### src/rtl/tx_request_arbiter.sv
// Round-robin arbiter sharing one UART transmitter among NUM_REQ pulsed request channels.
// Latency: request pulse -> pending next cycle -> tx_start one cycle after that (idle, tx_busy low).
// Backpressure: tx_busy holds off grants; requests are latched per channel, and extra ones are flagged in overflow.
module tx_request_arbiter #(
  parameter int NUM_REQ    = 4,
  parameter int DATA_WIDTH = 8
) (
  input  logic                          clk,
  input  logic                          reset,
  input  logic [NUM_REQ-1:0]            req_pulse,
  input  logic [NUM_REQ*DATA_WIDTH-1:0] req_data,
  input  logic                          tx_busy,
  output logic                          tx_start,
  output logic [DATA_WIDTH-1:0]         tx_data,
  output logic [$clog2(NUM_REQ)-1:0]    grant_id,
  output logic [NUM_REQ-1:0]            pending,
  output logic [NUM_REQ-1:0]            overflow,
  input  logic                          ovf_clear
);

  localparam int GW = $clog2(NUM_REQ);

  typedef enum logic [1:0] {
    IDLE      = 2'd0,
    WAIT_BUSY = 2'd1,
    WAIT_DONE = 2'd2
  } state_t;

  state_t                state_q, state_d;
  logic [GW-1:0]         last_grant, last_grant_d;
  logic                  tx_start_d;
  logic [DATA_WIDTH-1:0] tx_data_d;
  logic [GW-1:0]         grant_id_d;
  logic [NUM_REQ-1:0]    pending_d;
  logic [NUM_REQ-1:0]    overflow_d;

  logic                  win_found;
  logic [GW-1:0]         win_idx;
  logic [GW-1:0]         cand;
  logic                  grant_fire;
  logic [NUM_REQ-1:0]    grant_vec;
  logic [DATA_WIDTH-1:0] win_data;

  // Round-robin search: first pending channel after last_grant, wrapping.
  always_comb begin
    win_found = 1'b0;
    win_idx   = '0;
    cand      = '0;
    for (int k = 1; k <= NUM_REQ; k++) begin
      cand = GW'((int'(last_grant) + k) % NUM_REQ);
      if (!win_found && pending[cand]) begin
        win_found = 1'b1;
        win_idx   = cand;
      end
    end
  end

  // Byte of the winning channel, captured only on the grant edge.
  always_comb begin
    win_data = '0;
    for (int i = 0; i < NUM_REQ; i++) begin
      if (win_idx == GW'(i)) begin
        win_data = req_data[i*DATA_WIDTH +: DATA_WIDTH];
      end
    end
  end

  assign grant_fire = (state_q == IDLE) && win_found && !tx_busy;

  // One-hot of the channel being granted this cycle (zero when no grant).
  always_comb begin
    grant_vec = '0;
    for (int i = 0; i < NUM_REQ; i++) begin
      grant_vec[i] = grant_fire && (win_idx == GW'(i));
    end
  end

  // Request capture and overflow tracking; a pulse in the grant cycle re-arms
  // the channel instead of being lost, and a new overflow beats ovf_clear.
  always_comb begin
    pending_d  = pending;
    overflow_d = overflow;
    for (int i = 0; i < NUM_REQ; i++) begin
      if (grant_vec[i]) begin
        pending_d[i] = req_pulse[i];
      end else if (req_pulse[i]) begin
        pending_d[i] = 1'b1;
      end
      overflow_d[i] = (req_pulse[i] && pending[i] && !grant_vec[i]) ||
                      (overflow[i] && !ovf_clear);
    end
  end

  // Next-state and registered-output logic for the transmit handshake.
  always_comb begin
    state_d      = state_q;
    tx_start_d   = 1'b0;
    tx_data_d    = tx_data;
    grant_id_d   = grant_id;
    last_grant_d = last_grant;
    case (state_q)
      IDLE: begin
        if (grant_fire) begin
          tx_start_d   = 1'b1;
          tx_data_d    = win_data;
          grant_id_d   = win_idx;
          last_grant_d = win_idx;
          state_d      = WAIT_BUSY;
        end
      end
      WAIT_BUSY: begin
        if (tx_busy) begin
          state_d = WAIT_DONE;
        end
      end
      WAIT_DONE: begin
        if (!tx_busy) begin
          state_d = IDLE;
        end
      end
      default: state_d = IDLE;
    endcase
  end

  // State and output registers; reset parks last_grant on the top channel so
  // channel 0 is searched first.
  always_ff @(posedge clk) begin
    if (!reset) begin
      state_q    <= IDLE;
      tx_start   <= 1'b0;
      tx_data    <= '0;
      grant_id   <= '0;
      last_grant <= GW'(NUM_REQ - 1);
      pending    <= '0;
      overflow   <= '0;
    end else begin
      state_q    <= state_d;
      tx_start   <= tx_start_d;
      tx_data    <= tx_data_d;
      grant_id   <= grant_id_d;
      last_grant <= last_grant_d;
      pending    <= pending_d;
      overflow   <= overflow_d;
    end
  end

endmodule

### config.mk
export PLATFORM = ihp-sg13g2
export DESIGN_NAME = tx_request_arbiter
export DESIGN_NICKNAME = d
export VERILOG_FILES = /design/src/rtl/tx_request_arbiter.sv
export SDC_FILE = /design/constraint.sdc
export NUM_CORES = 1
export LEC_CHECK = 0
export BUFFER_PORTS_ARGS = -buffer_cell sg13g2_buf_4
export CAP_MARGIN = 0
export CORE_MARGIN = 20
export CORE_UTILIZATION = 28
export DETAILED_ROUTE_END_ITERATION = 7
export GPL_ROUTABILITY_DRIVEN = 0
export PLACE_DENSITY = 0.59
export SLEW_MARGIN = 20
export SYNTH_ARGS = -nofsm -noshare
export SYNTH_HDL_FRONTEND = slang
export SYNTH_SLANG_ARGS = --single-unit
export TNS_END_PERCENT = 20
### constraint.sdc
create_clock -name clk -period 2.4 [get_ports clk]
set_input_delay 0.48 -clock clk [delete_from_list [all_inputs] [get_ports clk]]
set_output_delay 0.48 -clock clk [all_outputs]
set_load 0.005 [all_outputs]
# [Yosys cells after proc, flatten, opt, wreduce, memory -nomap -nowiden]
# Cells that the tools add are included.
[word_totals] regBits=23 inputBits=40 out_inout_bits=19 wordCells=102
[classes] add_sub_neg=4 reduce_logical=43 order_cmp=4 mux=33 eq_ne=8
[op_table] op="8-bit two-way mux" n=4
[op_table] op="1-bit logical AND" n=21
[op_table] op="1-bit two-way mux" n=17
[op_table] op="2-bit two-way mux" n=7
[op_table] op="2-bit by 3-bit < comparator with 1-bit output (second input constant)" n=4
[op_table] op="1-bit zero test" n=9
[op_table] op="1-bit binary-select mux with 2-bit select" n=4
[op_table] op="2-bit nonzero test" n=4
[op_table] op="2-bit == test (second input constant)" n=3
[op_table] op="2-bit != test (second input constant)" n=3
[op_table] op="2-bit case mux with 3 select lines" n=1
[op_table] op="2-bit by 1-bit adder with 2-bit output (second input constant)" n=2
[op_table] op="2-bit adder (second input constant)" n=2
[op_table] op="2-bit by 1-bit == test with 1-bit output (second input constant)" n=2
[op_table] op="2-bit zero test" n=2
[op_table] op="1-bit logical OR" n=4
[op_table] op="2-bit AND reduction" n=2
[op_table] op="3-bit AND reduction" n=1

# [Longest topological paths before layout]
[depth] ltp_word=19 depth_mapped=7 depth_no_buf=5

# [Worst setup path after synthesis]
# No wires, ideal clock.
[synth_timing] path_kind="in2reg" from="input tx_busy" to="register tx_data[0]" arrival_time_ps=1061 n_path_buf=0 path_stages=4 setup_ps=145 slack_ps=1194 required_time_ps=2255 path_cell_list="nor3_2 nand2b_1 a21oi_1 a221oi_1"
[synth_via] elab_chain_cells=3
[synth_lines] item="from (decl)" line_no="12" rtl="input logic tx_busy,"
[synth_lines] item="1-bit zero test"
[synth_lines] item="1-bit logical AND" line_no="68" rtl="assign grant_fire = (state_q == IDLE) && win_found && !tx_busy;"
[synth_lines] item="2-bit AND reduction (no source line)"
[synth_lines] item="to (signal assigned)" line_no="139" rtl="tx_data <= tx_data_d;"
[synth_lines] item="to (decl)" line_no="14" rtl="output logic [DATA_WIDTH-1:0] tx_data,"
# Every way passes these cells.
# A chain may end at the register's enable or synchronous reset.

# [Final worst setup path]
[layout_timing] from="register pending[1]" to="register tx_data[4]"
[layout_via] elab_chain_cells=17 word_cells_on_any_way=33 cone_classes="eq/ne (3); mux (20); reduce/logical (10)"
[layout_lines] item="from (decl)" line_no="16" rtl="output logic [NUM_REQ-1:0] pending,"
[layout_lines] item="from (signal assigned)" line_no="142" rtl="pending <= pending_d;"
[layout_lines] item="1-bit binary-select mux with 2-bit select" line_no="51" rtl="if (!win_found && pending[cand]) begin"
[layout_lines] item="1-bit two-way mux (not written as such)" line_no="51"
[layout_lines] item="1-bit two-way mux" line_no="51"
[layout_lines] item="1-bit zero test" line_no="51"
[layout_lines] item="1-bit logical AND" line_no="51"
[layout_lines] item="1-bit two-way mux" line_no="51"
[layout_lines] item="1-bit zero test" line_no="51"
[layout_lines] item="1-bit logical AND" line_no="51"
[layout_lines] item="1-bit two-way mux" line_no="51"
[layout_lines] item="1-bit zero test" line_no="51"
[layout_lines] item="1-bit logical AND" line_no="51"
[layout_lines] item="2-bit two-way mux" line_no="51"
[layout_lines] item="2-bit zero test" line_no="62" rtl="if (win_idx == GW'(i)) begin"
[layout_lines] item="8-bit two-way mux (4 in series)" line_no="62"
# Several ways; a longest one is shown, not always the timed one. The select of a mux whose other input is x is not followed.

==> flow_summary.ini <==
[clock_network]
post-cts-setup-buffer-count = 0
root_buffer = buf_4
cts_tree = done
clockBufferDepth = 2
cts_sinks = 23
postCtsHoldBufs = 0
clkTransAtPathRegs_ns = 0.04
cts_resized = 0
clk_latency_ns = 0.19
cts_inserted_buffers = 5
ctsHtreeMaxLevel = 2

[timing]
drv_slew = 0
relSlewSlack_pct = 85.36
period_needed_ns = 1.582
hold_violations = 0
drv_fanout = 0
max_freq_mhz = 632.1
fin_tns_setup_ns = 0
worstMarginPinSlew_ns = 0.3672
finalSetupViolations = 0
fin_crit_sh_pct = 65.92
rsz0062_at_grt = no
clock_skew_ns = 0.004606

[critical_path]
r2r_slack_ns = 0.82
r2r_end = tx_data[4]
cp_data_required_time_ns = 2.45
path_cells = nor2b_1 > a21oi_1 > o21ai_1 > buf_1 > mux2_1 > a221oi_1
cpLargestDelayFamily = compound AO/OA/AOI/OAI gates
start_kind = flip-flop
crit_slowest_cell = buf_1
reg2reg_from = pending[1]
slowest_delay_ns = 0.28
arrival_ns = 1.63
path_max_fanout = 8
end_kind = flip-flop
crit_buf_inv = 1
criticalPathCategory = reg -> reg
reg2reg_depth = 6

[yosys]
synth.avg_cell_area_um2 = 15.50
syn_inst = 162
yosys_register_bits = 23
synth-seq-area-share_pct = 44.87
yosysWarningCount = 1
netlist_area_um2 = 2511
ys_types = 24

[route]
vias = 1237
drtIter0Drc = 48
drtAntennaViolNets = 0
drt-pass1-iter-count = 4
routed_wl_um = 5582
drc = 0
wl_per_cell_um = 22.33
vias_per_cell = 4.948

[die]
die_y_um = 134.7
die-area_um2 = 18140
start_util_pct = 29.42
core-area_um2 = 8535
tapCellCount = 0
io_pins = 59
num_rows = 24
chipWidth_um = 134.7

[grt]
grt.overflow.total = 0
antenna_found_initial = 0
grt_pass1_vias = 1377
grt_pass1_wl_um = 8791
track_usage_pct = 4.565
grt_max_degree = 9

[finish]
final_common_cell = buf_4
final_cells = 250
fin_nets = 291
drive_above_1_share_pct = 26.00
antennaDiodeCount = 0
mostFrequentLayoutCells = 63 x buf_4, 41 x inv_1, 23 x dfrbpq_1, 23 x tiehi, 21 x o21ai_1
post-route-util_pct = 41.71
nFillCells = 539
syn_to_final_growth_pct = 41.76

[placement]
post-dp-hpwl_um = 4681
placement.io_buffers = 58
dp_cells = 244

[hold_path]
min_path_cells = 2
min_to = overflow[1]
hold_class = reg -> reg
min_from = overflow[1]

[power_and_ir_drop]
p_per_area_nw_per_um2 = 260.4
peakVddDrop_mv = 6.902
leakage_uw = 0.3316

[status]
status = finished, final reports clean

[run]
cap_violations = 0
report_power, final:
part           internal [uW]  total [uW]  switching, uW
sequential               555         572           17.1
combinational            114         196           81.6
clock                   78.0         159           81.1
total                    747         927            180
how the worst max path moves through the flow:
stage	startpoint	endpoint	slack, ns	cells after the start
after detailed placement	pending[1]	tx_data[4]	0.82	6
after global placement	pending[1]	tx_data[4]	0.82	6
after floorplan	tx_busy	tx_data[0]	1.19	4
final	pending[1]	tx_data[4]	0.82	6
after CTS	pending[1]	tx_data[4]	0.80	6
after global routing	pending[1]	tx_data[2]	0.64	6
flip-flops by register name (all words and copies together) (netlist names):
signal / count
grant_id: 2
last_grant: 2
overflow: 4
pending: 4
state_q: 2
tx_data: 8
tx_start: 1
logic make-up after synthesis:
kind of cell,Yosys count,synth area share (%)
other cells,1,0.2890
xor+xnor,1,0.5780
simple gates,31,11.71
mux,17,12.28
buf+inv,45,11.92
flops,23,44.87
compound gates,44,18.35
worst register-to-register path, stage delays in order, from the launching register on:
cell and delay, ns:
dfrbpq_1 0.26, nor2b_1 0.20, a21oi_1 0.06, o21ai_1 0.27
buf_1 0.28, mux2_1 0.22, a221oi_1 0.16
layer usage:
layer | global-route usage (%) | wire [um] | up-vias
Metal2 | 11.68 | 3169 | 517
Metal4 | 0 | 30 | 0
Metal1 | - | - | 714
Metal3 | 7.141 | 2382 | 6
Metal5 | 0 | 0 | -
per-stage QoR:
stage               instance area [um^2]  total power (uW)  hold WS (ns)  setup WS, ns
floorplan                           2671             693.2        0.2778         1.194
detailed placement                  3482             776.8        0.2880        0.8157
finish                              3560             927.0        0.2936        0.8179
CTS                                 3560             936.7        0.3002        0.7994
global route                        3560             970.4        0.3266        0.6446
global placement                    3482             776.9        0.2904        0.8182
cell type report:
cell class                      instances  area (um^2)  area share, %
Clock buffer                            5        72.58          2.039
Clock inverter                          1        5.443         0.1529
Timing Repair Buffer                   65        892.7          25.08
Sequential cell                        23         1127          31.65
Inverter                               40        217.7          6.116
Multi-Input combinational cell         93         1078          30.28
Tie cell                               23        166.9          4.689
cell usage after synthesis:
cell type | instances | area share [%]
and3_1 | 1 | 0.51
xor2_1 | 1 | 0.58
a21o_1 | 3 | 1.5
nand3b_1 | 4 | 2.0
a21oi_1 | 10 | 3.6
nor2b_1 | 4 | 1.4
nor4_1 | 1 | 0.43
nand2_1 | 8 | 2.3
inv_1 | 40 | 8.7
o21ai_1 | 21 | 7.6
a22oi_1 | 1 | 0.43
tiehi | 1 | 0.29
dfrbpq_1 | 23 | 45
and2_1 | 1 | 0.36
nand2b_1 | 3 | 1.1
nor3_2 | 2 | 1.3
a221oi_1 | 9 | 5.2
nor3_1 | 2 | 0.72
nand3_1 | 1 | 0.36
buf_4 | 1 | 0.58
mux2_1 | 17 | 12
nor2_1 | 4 | 1.2
buf_16 | 1 | 1.8
buf_1 | 3 | 0.87
Power figures use the tool's default switching activity.
